==> config.mk <==
export PLATFORM = ihp-sg13g2
export DESIGN_NAME = uart_tx
export DESIGN_NICKNAME = d
export VERILOG_FILES = /design/src/rtl/uart_pkg.sv /design/src/rtl/uart_tx_fifo.sv /design/src/rtl/uart_tx.sv
export SDC_FILE = /design/constraint.sdc
export NUM_CORES = 1
export LEC_CHECK = 0
export ABC_AREA = 0
export BUFFER_PORTS_ARGS = -buffer_cell sg13g2_buf_2
export CAP_MARGIN = 30
export CORE_AREA = 35 35 144 174
export CTS_CLUSTER_DIAMETER = 80
export CTS_CLUSTER_SIZE = 4
export DETAILED_ROUTE_END_ITERATION = 8
export DIE_AREA = 0 0 179 209
export MAX_ROUTING_LAYER = Metal4
export PLACE_DENSITY = 0.64
export SYNTH_ARGS = -nofsm -noshare
export SYNTH_HDL_FRONTEND = slang
export SYNTH_HIERARCHICAL = 1
export SYNTH_SLANG_ARGS = --single-unit
==> constraint.sdc <==
create_clock -name clk -period 1.8 [get_ports clk]
set_clock_uncertainty 0.05 [all_clocks]
set_input_delay 0.36 -clock clk [delete_from_list [all_inputs] [get_ports clk]]
set_output_delay 0.36 -clock clk [all_outputs]
set_load 0.02 [all_outputs]
==> src/rtl/uart_pkg.sv <==
// Shared definitions for the UART transmitter: frame FSM states and frame geometry.
package uart_pkg;

   typedef enum logic [1:0] {
      ST_IDLE  = 2'd0,
      ST_START = 2'd1,
      ST_DATA  = 2'd2,
      ST_STOP  = 2'd3
   } uart_state_e;

   localparam int   FRAME_BITS      = 10;
   localparam int   DATA_BITS       = 8;
   localparam logic UART_IDLE_LEVEL = 1'b1;

endpackage

==> src/rtl/uart_tx_fifo.sv <==
// Synchronous byte FIFO buffering CPU writes ahead of the serial shifter.
// Pointers and count reset; the storage array does not.
module uart_tx_fifo
   import uart_pkg::*;
#(
   parameter int DEPTH = 4,
   localparam int PTR_W = $clog2(DEPTH),
   localparam int LVL_W = PTR_W + 1
) (
   input  logic             clk,
   input  logic             rstn,
   input  logic             push,
   input  logic [7:0]       push_data,
   input  logic             pop,
   output logic [7:0]       pop_data,
   output logic             full,
   output logic             empty,
   output logic [LVL_W-1:0] level
);

   logic [7:0]       mem_q [DEPTH];
   logic [PTR_W-1:0] wr_ptr_q, wr_ptr_d;
   logic [PTR_W-1:0] rd_ptr_q, rd_ptr_d;
   logic [LVL_W-1:0] count_q, count_d;
   logic             push_ok;
   logic             pop_ok;

   assign full     = (count_q == LVL_W'(DEPTH));
   assign empty    = (count_q == '0);
   assign level    = count_q;
   assign pop_data = mem_q[rd_ptr_q];
   assign push_ok  = push & ~full;
   assign pop_ok   = pop & ~empty;

   // Next pointer and occupancy values; pointers wrap naturally at the power-of-two depth.
   always_comb begin
      wr_ptr_d = wr_ptr_q;
      rd_ptr_d = rd_ptr_q;
      count_d  = count_q;
      if (push_ok) wr_ptr_d = wr_ptr_q + 1'b1;
      if (pop_ok)  rd_ptr_d = rd_ptr_q + 1'b1;
      case ({push_ok, pop_ok})
         2'b10:   count_d = count_q + 1'b1;
         2'b01:   count_d = count_q - 1'b1;
         default: count_d = count_q;
      endcase
   end

   // Pointer and count registers with synchronous reset.
   always_ff @(posedge clk) begin
      if (!rstn) begin
         wr_ptr_q <= '0;
         rd_ptr_q <= '0;
         count_q  <= '0;
      end else begin
         wr_ptr_q <= wr_ptr_d;
         rd_ptr_q <= rd_ptr_d;
         count_q  <= count_d;
      end
   end

   // Storage array is left untouched by reset; only pointers define validity.
   always_ff @(posedge clk) begin
      if (push_ok) mem_q[wr_ptr_q] <= push_data;
   end

endmodule

==> src/rtl/uart_tx.sv <==
// 8N1 UART transmitter: byte FIFO in front of a frame FSM with baud counter and shifter.
//
//   state    | meaning
//   ---------+----------------------------------------------------------
//   ST_IDLE  | line high, waiting for a byte in the FIFO
//   ST_START | driving the start bit (low) for one bit time
//   ST_DATA  | driving data bits LSB first, bit_q counts 0..7
//   ST_STOP  | driving the stop bit (high); chains into the next frame
module uart_tx
   import uart_pkg::*;
#(
   parameter int CLKS_PER_BIT = 104,
   parameter int FIFO_DEPTH   = 4
) (
   input  logic                         clk,
   input  logic                         rstn,
   input  logic                         wr_valid,
   input  logic [7:0]                   wr_data,
   output logic                         wr_ready,
   output logic                         tx,
   output logic                         busy,
   output logic [$clog2(FIFO_DEPTH):0]  fifo_level
);

   localparam int         BAUD_W   = 16;
   localparam logic [BAUD_W-1:0] BAUD_TC  = BAUD_W'(CLKS_PER_BIT - 1);
   localparam logic [2:0] LAST_BIT = 3'(DATA_BITS - 1);

   uart_state_e       state_q, state_d;
   logic [BAUD_W-1:0] baud_q, baud_d;
   logic [2:0]        bit_q, bit_d;
   logic [7:0]        shift_q, shift_d;
   logic              tx_q, tx_d;

   logic              baud_tc;
   logic              fifo_push;
   logic              fifo_pop;
   logic              fifo_full;
   logic              fifo_empty;
   logic [7:0]        fifo_data;

   // Readiness comes straight from the registered count, so a full FIFO refuses even while popping.
   assign wr_ready  = ~fifo_full;
   assign fifo_push = wr_valid & ~fifo_full;
   assign busy      = (state_q != ST_IDLE) | ~fifo_empty;
   assign tx        = tx_q;
   assign baud_tc   = (baud_q == BAUD_TC);

   uart_tx_fifo #(
      .DEPTH (FIFO_DEPTH)
   ) u_fifo (
      .clk       (clk),
      .rstn      (rstn),
      .push      (fifo_push),
      .push_data (wr_data),
      .pop       (fifo_pop),
      .pop_data  (fifo_data),
      .full      (fifo_full),
      .empty     (fifo_empty),
      .level     (fifo_level)
   );

   // Frame sequencing: baud counter wraps at terminal count, which is also where every state change happens.
   always_comb begin
      state_d  = state_q;
      bit_d    = bit_q;
      shift_d  = shift_q;
      tx_d     = tx_q;
      fifo_pop = 1'b0;
      baud_d   = baud_tc ? '0 : baud_q + 1'b1;
      case (state_q)
         ST_IDLE: begin
            baud_d = '0;
            if (!fifo_empty) begin
               state_d  = ST_START;
               fifo_pop = 1'b1;
               shift_d  = fifo_data;
               bit_d    = '0;
               tx_d     = ~UART_IDLE_LEVEL;
            end
         end
         ST_START: begin
            if (baud_tc) begin
               state_d = ST_DATA;
               bit_d   = '0;
               tx_d    = shift_q[0];
               shift_d = {1'b0, shift_q[7:1]};
            end
         end
         ST_DATA: begin
            if (baud_tc) begin
               if (bit_q == LAST_BIT) begin
                  state_d = ST_STOP;
                  tx_d    = UART_IDLE_LEVEL;
               end else begin
                  bit_d   = bit_q + 1'b1;
                  tx_d    = shift_q[0];
                  shift_d = {1'b0, shift_q[7:1]};
               end
            end
         end
         ST_STOP: begin
            if (baud_tc) begin
               if (!fifo_empty) begin
                  state_d  = ST_START;
                  fifo_pop = 1'b1;
                  shift_d  = fifo_data;
                  bit_d    = '0;
                  tx_d     = ~UART_IDLE_LEVEL;
               end else begin
                  state_d = ST_IDLE;
               end
            end
         end
         default: begin
            state_d = ST_IDLE;
            baud_d  = '0;
            tx_d    = UART_IDLE_LEVEL;
         end
      endcase
   end

   // FSM, counters, shifter and the registered serial output; reset aborts any frame in flight.
   always_ff @(posedge clk) begin
      if (!rstn) begin
         state_q <= ST_IDLE;
         baud_q  <= '0;
         bit_q   <= '0;
         shift_q <= '0;
         tx_q    <= UART_IDLE_LEVEL;
      end else begin
         state_q <= state_d;
         baud_q  <= baud_d;
         bit_q   <= bit_d;
         shift_q <= shift_d;
         tx_q    <= tx_d;
      end
   end

endmodule

==> reports/results.ini, run 1 <==
[logic_synthesis]
synth_top_area_cell = dfrbpq_1
synth-seq-cells = 71
syn_area_um2 = 6480
syn_inst = 320
ys.flop_type = dfrbpq_1
netlist.area_leader.share_pct = 53.6
synthDistinctLibCells = 36
yosys_warnings = 4
syn_area_per_cell_um2 = 20.3
synthTopCellsByArea = dfrbpq_1 54%, mux2_1 11%, mux4_1 4.7%, nand2_1 3.1%, nor2_1 2.8%
yosysSeqAreaShare_pct = 53.6

[run]
cap_violations = 0

[global_route]
grt_util_metal4_pct = 0
grt_max_degree = 17
globalRouteOverflowTotal = 0
busiest_layer = Metal2
grt_pass1_wl_um = 15300
grt_use_total_pct = 4.93
antenna_found_initial = 0
use_metal3_pct = 5.64
grt_use_metal2_pct = 8.99
grt_pass1_vias = 2544

[clock_network]
worstSkewPairLatency_ns = 0.33
clk_path_buf_depth = 2
cts_buffers = 17
numClockSinks = 71
root_buffer = buf_4
cts_htree_levels = 4
cts_tree = built
clk_pin_slew_ns = 0.03
postCtsHoldBufs = 0

[setup_path]
rrSetupSlack_ns = 0.26
critical_path_class = register to register
cp_data_required_time_ns = 1.95
critPathLaunchType = register
cp_data_arrival_time_ns = 1.69
crit_path_end_kind = register
reg2reg_to = u_fifo/level[0]$_SDFFE_PN0P_
path_max_fanout = 7
r2r_start = baud_q[0]$_SDFF_PP0_
reg2reg_depth = 10

[final_layout]
insertedDiodeCount = 0
nets = 442
drive_gt1_share_pct = 10.3
area_growth_syn_to_layout_pct = 16.5
n_fill_cell = 814
final_cell_mix = 71 x dfrbpq_1, 71 x tiehi, 40 x mux2_1

[timing]
drv_fanout = 1
setup_viol_count_final = 0
min_period_ns = 1.54
setup_ws_ns = 0.257
max_slew_margin_pct = 82.9
finalMaxSlewViolations = 0
setup_tns_ns = 0
worst_pin_slew_ns = 0.428
rsz0062_at_grt = no
hold_violations = 0
fmax_mhz = 648
post-route-period-util_pct = 85.7
whs_ns = 0.189

[routing]
drt-vias-per-instance = 5.47
wl_um = 9440
final_antenna_net_count = 0
first_pass_iters = 4
wl_per_cell_um = 21.6
vias = 2394
drcViolationCount = 0
first_iter_violations = 86

[die]
core_um2 = 14800
die_width_um = 179
die_h_um = 209
num_io_pins = 17
taps = 0
placementRows = 36
die_area_um2 = 37400
start_util_pct = 43.7

[place]
io_buffers = 16
gp_congestion = 0.581
dp_slack_ns = 0.180
dpl.hpwl_um = 7020

[hold_path]
hold_path_depth = 2
min_from = wr_data[5]
min_to = u_fifo/mem_q[3][5]$_DFFE_PP_
hold_class = input pin to register

[power_and_ir_drop]
p_leak_nw = 496
power_density_nw_per_um2 = 549
vdd_drop_max_uv = 5110

[outcome]
failed_checks = fanout limit
status = finished with violations

==> synth_stat cells, drive strengths merged (8+ instances only) <==
| cell | count |
|---|---|
| nor3 | 9 |
| inv | 10 |
| buf | 13 |
| mux2 | 40 |
| xnor2 | 11 |
| and2 | 18 |
| a21oi | 11 |
| nand2 | 28 |
| xor2 | 11 |
| mux4 | 8 |
| nand3 | 9 |
| nand4 | 8 |
| o21ai | 11 |
| nor2 | 27 |
| dfrbpq | 71 |
==> worst max-delay path by stage <==
stage                                      start                      endpoint  slack [ns]  cells after the start
floorplan           u_fifo/level[1]$_SDFFE_PN0P_       shift_q[0]$_SDFFE_PN0P_        0.30                      7
global placement            baud_q[0]$_SDFF_PP0_  u_fifo/level[0]$_SDFFE_PN0P_        0.23                     10
detailed placement          baud_q[0]$_SDFF_PP0_  u_fifo/level[0]$_SDFFE_PN0P_        0.18                     10
CTS                         baud_q[0]$_SDFF_PP0_  u_fifo/level[0]$_SDFFE_PN0P_        0.17                     10
global route                baud_q[0]$_SDFF_PP0_  u_fifo/level[0]$_SDFFE_PN0P_        0.07                     10
finish                      baud_q[0]$_SDFF_PP0_  u_fifo/level[0]$_SDFFE_PN0P_        0.26                     10
==> state kept, by name, indices dropped and copies added, names as in the netlist, named ones only <==
| name | count |
|---|---|
| baud_q | 16 |
| u_fifo/wr_ptr_q | 2 |
| tx | 1 |
| u_fifo/rd_ptr_q | 2 |
| u_fifo/level | 3 |
| bit_q | 3 |
| state_q | 2 |
| shift_q | 8 |
| u_fifo/mem_q | 32 |
==> critical path, cell delays in order (launching register included) <==
cell	delay, ns
dfrbpq_1	0.22
and3_2	0.19
nand3_1	0.12
nor3_1	0.19
a21oi_1	0.13
nor2_2	0.13
buf_1	0.14
nand2_1	0.07
o21ai_1	0.05
nor2_1	0.05
o21ai_1	0.09
==> power by group <==
| group | switching, mW | internal, mW |
|---|---|---|
| clock | 0.430 | 0.684 |
| sequential | 0.104 | 2.50 |
| combinational | 0.182 | 0.258 |
| total | 0.716 | 3.44 |
==> metal layers <==
layer,vias up,wire length (µm)
Metal5,-,0
Metal4,0,124
Metal3,24,3980
Metal2,1040,5340
Metal1,1330,-
==> through the flow <==
stage	cells	area (µm²)	total power [mW]	util (%)
after floorplan	389	6990	2.95	-
after global placement	412	7110	3.05	48.0
after detailed placement	412	7110	3.06	48.0
after CTS	438	7550	4.19	50.9
after global routing	438	7560	4.32	51.0
final	438	7560	4.15	51.0
==> layout make-up <==
| cell class | count | area, µm² | share of cell area [%] |
|---|---|---|---|
| sequential | 71 | 3480 | 46.0 |
| multi-input combinational | 224 | 2770 | 36.7 |
| tie | 71 | 515 | 6.82 |
| clock buffer | 17 | 392 | 5.19 |
| timing repair buffer | 36 | 292 | 3.87 |
| inverter | 10 | 56.2 | 0.744 |
| clock inverter | 9 | 49.0 | 0.648 |
==> timing repair <==
action | in CTS | in global routing
endpoints found under the hold margin | 0 | 0
endpoints found under the setup margin | 0 | 1
setup buffers | 0 | 0
resized for setup | 0 | 1
==> logic make-up after synthesis <==
family                 Yosys count  share of synthesized area [%]
AO/OA/AOI/OAI                   29                           4.56
XOR/XNOR                        22                           4.92
multiplexers                    48                           15.9
buffers and inverters           23                           3.41
AND/OR/NAND/NOR                125                           17.3
other                            2                          0.224
flip-flops                      71                           53.6
Note: power is estimated with default switching activity, not from simulation.
==> run 2: changes to the inputs <==
==> constraint.sdc (replaced) <==
create_clock -name clk -period 1.88 [get_ports clk]
set_clock_uncertainty 0.05 [all_clocks]
set_input_delay 0.376 -clock clk [delete_from_list [all_inputs] [get_ports clk]]
set_output_delay 0.376 -clock clk [all_outputs]
set_load 0.02 [all_outputs]
==> run 2 against run 1 <==
  * The flow still finishes with violations (fanout limit)
  * Utilization is 0.12 points lower
  * Critical endpoint unchanged
  * Non-clock buffer count down 2
  * Via count increased by 0.33%
  * Highest routed layer unchanged
  * Register-to-register slack about the same
  * Critical path depth unchanged
==> reports/results.ini, run 2 (synthesized netlist as in run 1, its figures left out) <==
[run]
cap_violations = 0  ; unchanged

[setup_path]
crit_path_end_kind = register  ; unchanged
cp_data_arrival_time_ns = 1.78  ; was 1.69 ns
crit_path_top_delay_cell = nor2_1  ; was dfrbpq_1
reg2reg_to = u_fifo/level[0]$_SDFFE_PN0P_  ; unchanged
crit_chain = and3_2, nand3_1, nor3_1, a21oi_1, nor2_1, buf_1, nand2_1, o21ai_1, nor2_1, o21ai_1  ; was and3_2, nand3_1, nor3_1, a21oi_1, nor2_2, buf_1, nand2_1, o21ai_1, nor2_1, o21ai_1
cp_data_required_time_ns = 2.03  ; was 1.95 ns
critical_path_class = register to register  ; unchanged
path_max_fanout = 8  ; was 7
critPathLaunchType = register  ; unchanged
rrSetupSlack_ns = 0.25  ; was 0.26 ns
endpoint = u_fifo/level[0]$_SDFFE_PN0P_  ; unchanged
cp-startpoint = baud_q[0]$_SDFF_PP0_  ; unchanged
r2r_start = baud_q[0]$_SDFF_PP0_  ; unchanged
reg2reg_depth = 10  ; unchanged
cp_slowest_stage_delay_ns = 0.23  ; was 0.22 ns

[final_layout]
regMostFlops = u_fifo/mem_q  ; unchanged
drive_gt1_share_pct = 10.1  ; was 10.3%
n_fill_cell = 822  ; was 814
fin_area_um2 = 7540  ; was 7560 µm²
area_growth_syn_to_layout_pct = 16.3  ; was 16.5%
top_regs = u_fifo/mem_q x32, baud_q x16, shift_q x8  ; unchanged
final_cell_mix = 71 x dfrbpq_1, 71 x tiehi, 40 x mux2_1  ; unchanged
largest_register_ffs = 32  ; unchanged
seqCellArea_um2 = 3480  ; unchanged
multi_input_area_um2 = 2770  ; about the same
insertedDiodeCount = 0  ; unchanged
nets = 440  ; was 442
fin_util_pct = 50.8  ; was 51.0%

[global_route]
grt_pass1_wl_um = 15200  ; was 15300 µm
grt_max_degree = 17  ; unchanged
grt_pass1_vias = 2480  ; was 2544
antenna_found_initial = 0  ; unchanged
grt_use_total_pct = 4.85  ; was 4.93%
globalRouteOverflowTotal = 0  ; unchanged

[timing]
fmax_mhz = 614  ; was 648 MHz
min_period_ns = 1.63  ; was 1.54 ns
post-route-period-util_pct = 86.6  ; was 85.7%
rsz0062_at_grt = no  ; unchanged
setup_viol_count_final = 0  ; unchanged
max_slew_margin_pct = 83.3  ; was 82.9%
worst_pin_slew_ns = 0.418  ; was 0.428 ns
whs_ns = 0.210  ; was 0.189 ns
hold_violations = 0  ; unchanged
finalMaxSlewViolations = 0  ; unchanged
setup_tns_ns = 0  ; unchanged
drv_fanout = 1  ; unchanged

[routing]
first_pass_iters = 4  ; unchanged
wl_um = 9310  ; was 9440 µm
drcViolationCount = 0  ; unchanged
final_antenna_net_count = 0  ; unchanged
drt-vias-per-instance = 5.51  ; was 5.47
first_iter_violations = 108  ; was 86
vias = 2402  ; was 2394
wl_per_cell_um = 21.3  ; was 21.6 µm

[hold_path]
min_from = wr_data[4]  ; was wr_data[5]
hold_class = input pin to register  ; unchanged

[place]
gp_congestion = 0.580  ; was 0.581
placed_area_um2 = 7100  ; was 7110 µm²
io_buffers = 16  ; unchanged
dpl.hpwl_um = 6880  ; was 7020 µm

[clock_network]
cts_buffers = 17  ; unchanged
cts_resized = 0  ; unchanged
root_buffer = buf_4  ; unchanged
numClockSinks = 71  ; unchanged
cts_setup_buffers = 0  ; unchanged
cts_tree = built  ; unchanged
worstSkewPairLatency_ns = 0.33  ; about the same
postCtsHoldBufs = 0  ; unchanged
clk_path_buf_depth = 2  ; unchanged
clk_pin_slew_ns = 0.03  ; about the same
cts_htree_levels = 4  ; unchanged

[die]
placementRows = 36  ; unchanged
die_width_um = 179  ; unchanged
num_io_pins = 17  ; unchanged
core_um2 = 14800  ; unchanged
start_util_pct = 43.7  ; unchanged
die_area_um2 = 37400  ; unchanged
die_h_um = 209  ; unchanged
taps = 0  ; unchanged

[outcome]
status = finished with violations  ; unchanged
failed_checks = fanout limit  ; unchanged

[power_and_ir_drop]
vdd_drop_max_uv = 5460  ; was 5110 µV
power_density_nw_per_um2 = 526  ; was 549 nW/µm²
p_leak_nw = 494  ; was 496 nW

==> run 2: worst max-delay path: cells and delay by family, from the launching register on <==
family	cells	cell delay, ns
compound gates	3	0.25
buf+inv	1	0.15
flops	1	0.22
simple gates	6	0.83
==> run 2: where the power goes <==
part           internal [mW]  total (mW)  switching, mW
clock network          0.654        1.06          0.408
registers               2.39        2.49         0.0962
logic                  0.245       0.418          0.174
total                   3.29        3.97          0.678
==> run 2: layer usage <==
| layer | GRT usage [%] | wire (µm) | up-vias |
|---|---|---|---|
| Metal1 | - | - | 1326 |
| Metal2 | 8.50 | 5180 | 1039 |
| Metal3 | 5.81 | 3970 | 37 |
| Metal4 | 0 | 149 | 0 |
| Metal5 | - | 0 | - |
==> run 2: stage by stage <==
stage / worst slack (ns) / total power [mW] / instances
final: 0.251 / 3.97 / 436
after global routing: 0.0579 / 4.13 / 436
after CTS: 0.222 / 4.00 / 436
after detailed placement: 0.234 / 2.93 / 410
after global placement: 0.292 / 2.92 / 410
after floorplan: 0.375 / 2.82 / 389
==> run 2: layout make-up <==
class | instances | share of cell area (%)
clock buffers | 17 | 5.20
clock inverters | 9 | 0.650
inverters | 10 | 0.746
multi-input cells | 224 | 36.8
flip-flops and latches | 71 | 46.1
tie cells | 71 | 6.84
repair buffers | 34 | 3.68
==> run 2: worst min-delay path by stage <==
| stage | to | slack (ns) | depth (start not counted) |
|---|---|---|---|
| floorplan | baud_q[0]$_SDFF_PP0_ | 0.23 | 1 |
| global placement | baud_q[0]$_SDFF_PP0_ | 0.24 | 1 |
| detailed placement | tx$_SDFFE_PN1P_ | 0.25 | 1 |
| CTS | u_fifo/mem_q[0][4]$_DFFE_PP_ | 0.19 | 2 |
| global route | u_fifo/mem_q[0][4]$_DFFE_PP_ | 0.18 | 2 |
| finish | u_fifo/mem_q[0][4]$_DFFE_PP_ | 0.21 | 2 |
==> run 3: changes to the inputs <==
--- a/config.mk
+++ b/config.mk
@@ -8,11 +8,11 @@
 export ABC_AREA = 0
 export BUFFER_PORTS_ARGS = -buffer_cell sg13g2_buf_2
 export CAP_MARGIN = 30
-export CORE_AREA = 35 35 144 174
+export CORE_AREA = 24 24 133 163
 export CTS_CLUSTER_DIAMETER = 80
 export CTS_CLUSTER_SIZE = 4
 export DETAILED_ROUTE_END_ITERATION = 8
-export DIE_AREA = 0 0 179 209
+export DIE_AREA = 0 0 157 187
 export MAX_ROUTING_LAYER = Metal4
 export PLACE_DENSITY = 0.64
 export SYNTH_ARGS = -nofsm -noshare
==> run 3 against run 2 <==
  * The run still ends with fanout limit unresolved
  * Power increased by 0.29%
  * Global-route usage increased by 1.8 points
  * Hold slack got worse by 0.021 ns
  * Clock-buffer cell count is the same
  * First-iteration DRC count is 28% higher
  * Non-clock buffer count down 1
  * Via count down 0.62%
  * Utilization about the same
  * Combinational power grew 1%
  * Critical path type unchanged
  * Largest power group unchanged
  * Highest routed layer unchanged
==> reports/results.ini, run 3 (synthesized netlist as in run 1, its figures left out) <==
[clock_network]
cts_buffers = 17  ; unchanged
numClockSinks = 71  ; unchanged
cts_tree = built  ; unchanged
clk_path_buf_depth = 2  ; unchanged
cts_htree_levels = 4  ; unchanged
worstSkewPairLatency_ns = 0.33  ; about the same
root_buffer = buf_4  ; unchanged
clk_pin_slew_ns = 0.03  ; about the same

[global_route]
grt_pass1_vias = 2543  ; was 2480
grt_use_total_pct = 6.60  ; was 4.85%
globalRouteOverflowTotal = 0  ; unchanged
antenna_found_initial = 0  ; unchanged
grt_pass1_wl_um = 15500  ; was 15200 µm
grt_max_degree = 17  ; unchanged

[routing]
wl_per_cell_um = 21.2  ; was 21.3 µm
first_pass_iters = 4  ; unchanged
dr_wl_metal3_um = 3710  ; was 3970 µm
wl_metal4_um = 194  ; was 149 µm
first_iter_violations = 138  ; was 108
final_antenna_net_count = 0  ; unchanged
drcViolationCount = 0  ; unchanged
wl_um = 9240  ; was 9310 µm
vias = 2387  ; was 2402
drt-vias-per-instance = 5.49  ; was 5.51
wl_metal2_um = 5330  ; was 5180 µm

[final_layout]
fin_area_um2 = 7540  ; about the same
regMostFlops = u_fifo/mem_q  ; unchanged
area_growth_syn_to_layout_pct = 16.2  ; was 16.3%
largest_register_ffs = 32  ; unchanged
nets = 439  ; was 440
drive_gt1_share_pct = 10.3  ; was 10.1%
final_cell_mix = 71 x dfrbpq_1, 71 x tiehi, 40 x mux2_1  ; unchanged
insertedDiodeCount = 0  ; unchanged
top_regs = u_fifo/mem_q x32, baud_q x16, shift_q x8  ; unchanged

[power_and_ir_drop]
power_density_nw_per_um2 = 528  ; was 526 nW/µm²
p_leak_nw = 491  ; was 494 nW
vdd_drop_max_uv = 4030  ; was 5460 µV
power.total_mw = 3.98  ; was 3.97 mW

[setup_path]
cp_slowest_stage_delay_ns = 0.23  ; about the same
cpMostUsedCell = o21ai_1
crit_path_top_delay_cell = dfrbpq_1  ; was nor2_1
critPathLaunchType = register  ; unchanged
path_max_fanout = 8  ; unchanged
cp_data_required_time_ns = 2.03  ; about the same
rrSetupSlack_ns = 0.21  ; was 0.25 ns
cp_data_arrival_time_ns = 1.82  ; was 1.78 ns
crit_path_end_kind = register  ; unchanged
critical_path_class = register to register  ; unchanged
crit_chain = nor4_1, nand2b_1, nor3_1, a21oi_1, nor2_2, buf_1, nand2_1, o21ai_1, nor2_1, o21ai_1  ; was and3_2, nand3_1, nor3_1, a21oi_1, nor2_1, buf_1, nand2_1, o21ai_1, nor2_1, o21ai_1

[timing]
fmax_mhz = 600  ; was 614 MHz
hold_violations = 0  ; unchanged
setup_tns_ns = 0  ; unchanged
rsz0062_at_grt = no  ; unchanged
drv_fanout = 1  ; unchanged
whs_ns = 0.189  ; was 0.210 ns
max_slew_margin_pct = 83.0  ; was 83.3%
worst_pin_slew_ns = 0.426  ; was 0.418 ns
setup_ws_ns = 0.214  ; was 0.251 ns
setup_viol_count_final = 0  ; unchanged
post-route-period-util_pct = 88.6  ; was 86.6%
finalMaxSlewViolations = 0  ; unchanged
min_period_ns = 1.67  ; was 1.63 ns

[place]
gp_congestion = 0.540  ; was 0.580
placed_area_um2 = 7090  ; was 7100 µm²
dpl.hpwl_um = 6760  ; was 6880 µm
io_buffers = 16  ; unchanged
dp_slack_ns = 0.136  ; was 0.234 ns

[run]
cap_violations = 0  ; unchanged

[die]
core_um2 = 14800  ; unchanged
die_h_um = 187  ; was 209 µm
placementRows = 36  ; unchanged
num_io_pins = 17  ; unchanged
die_width_um = 157  ; was 179 µm
start_util_pct = 43.7  ; unchanged
die_area_um2 = 29400  ; was 37400 µm²
taps = 0  ; unchanged

[outcome]
status = finished with violations  ; unchanged
failed_checks = fanout limit  ; unchanged

[hold_path]
hold_class = input pin to register  ; unchanged

-- run 3: area by class of cell --
type | instances | area (µm²)
fill | 837 | 7290
sequential | 71 | 3480
multi-input combinational | 224 | 2770
tie | 71 | 515
clock buffer | 17 | 392
timing repair buffer | 33 | 270
inverter | 10 | 56.2
clock inverter | 9 | 49.0
-- run 3: report_power, final --
group | switching, mW | internal [mW]
Clock | 0.412 | 0.655
Sequential | 0.0979 | 2.39
Combinational | 0.178 | 0.245
-- run 3: critical path: cells and delay by family (launching register included) --
family	cells	cell delay, ns
flops	1	0.23
buf+inv	1	0.13
compound gates	3	0.27
simple gates	6	0.86
-- run 3: stage by stage --
stage          util [%]  std cells
6_report           50.8        435
4_1_cts            50.8        435
5_1_grt            50.8        435
2_1_floorplan         -        389
3_5_place_dp       47.8        409
3_3_place_gp       47.8        409
-- run 3: path summary, 6_finish.rpt --
check | endpoint | startpoint | cells after the start
worst min-delay path | u_fifo/level[2]$_SDFFE_PN0P_ | rstn | 3
worst max register to register | u_fifo/level[0]$_SDFFE_PN0P_ | baud_q[8]$_SDFF_PP0_ | 10
worst min register to register | tx$_SDFFE_PN1P_ | tx$_SDFFE_PN1P_ | 1
worst max-delay path | u_fifo/level[0]$_SDFFE_PN0P_ | baud_q[8]$_SDFF_PP0_ | 10
-- run 3: layer usage --
| metal | vias up | part of all wire (%) | GRT usage [%] |
|---|---|---|---|
| Metal1 | 1327 | - | - |
| Metal2 | 1020 | 58 | 12.8 |
| Metal3 | 40 | 40 | 6.93 |
| Metal4 | 0 | 2.1 | 0 |
| Metal5 | - | 0 | - |
-- run 3: timing repair --
action / 4_1_cts / 5_1_grt
setup endpoints to repair: 0 / 4
setup buffers: 0 / 0
gates resized for setup: 0 / 1
hold buffers: 0 / 0
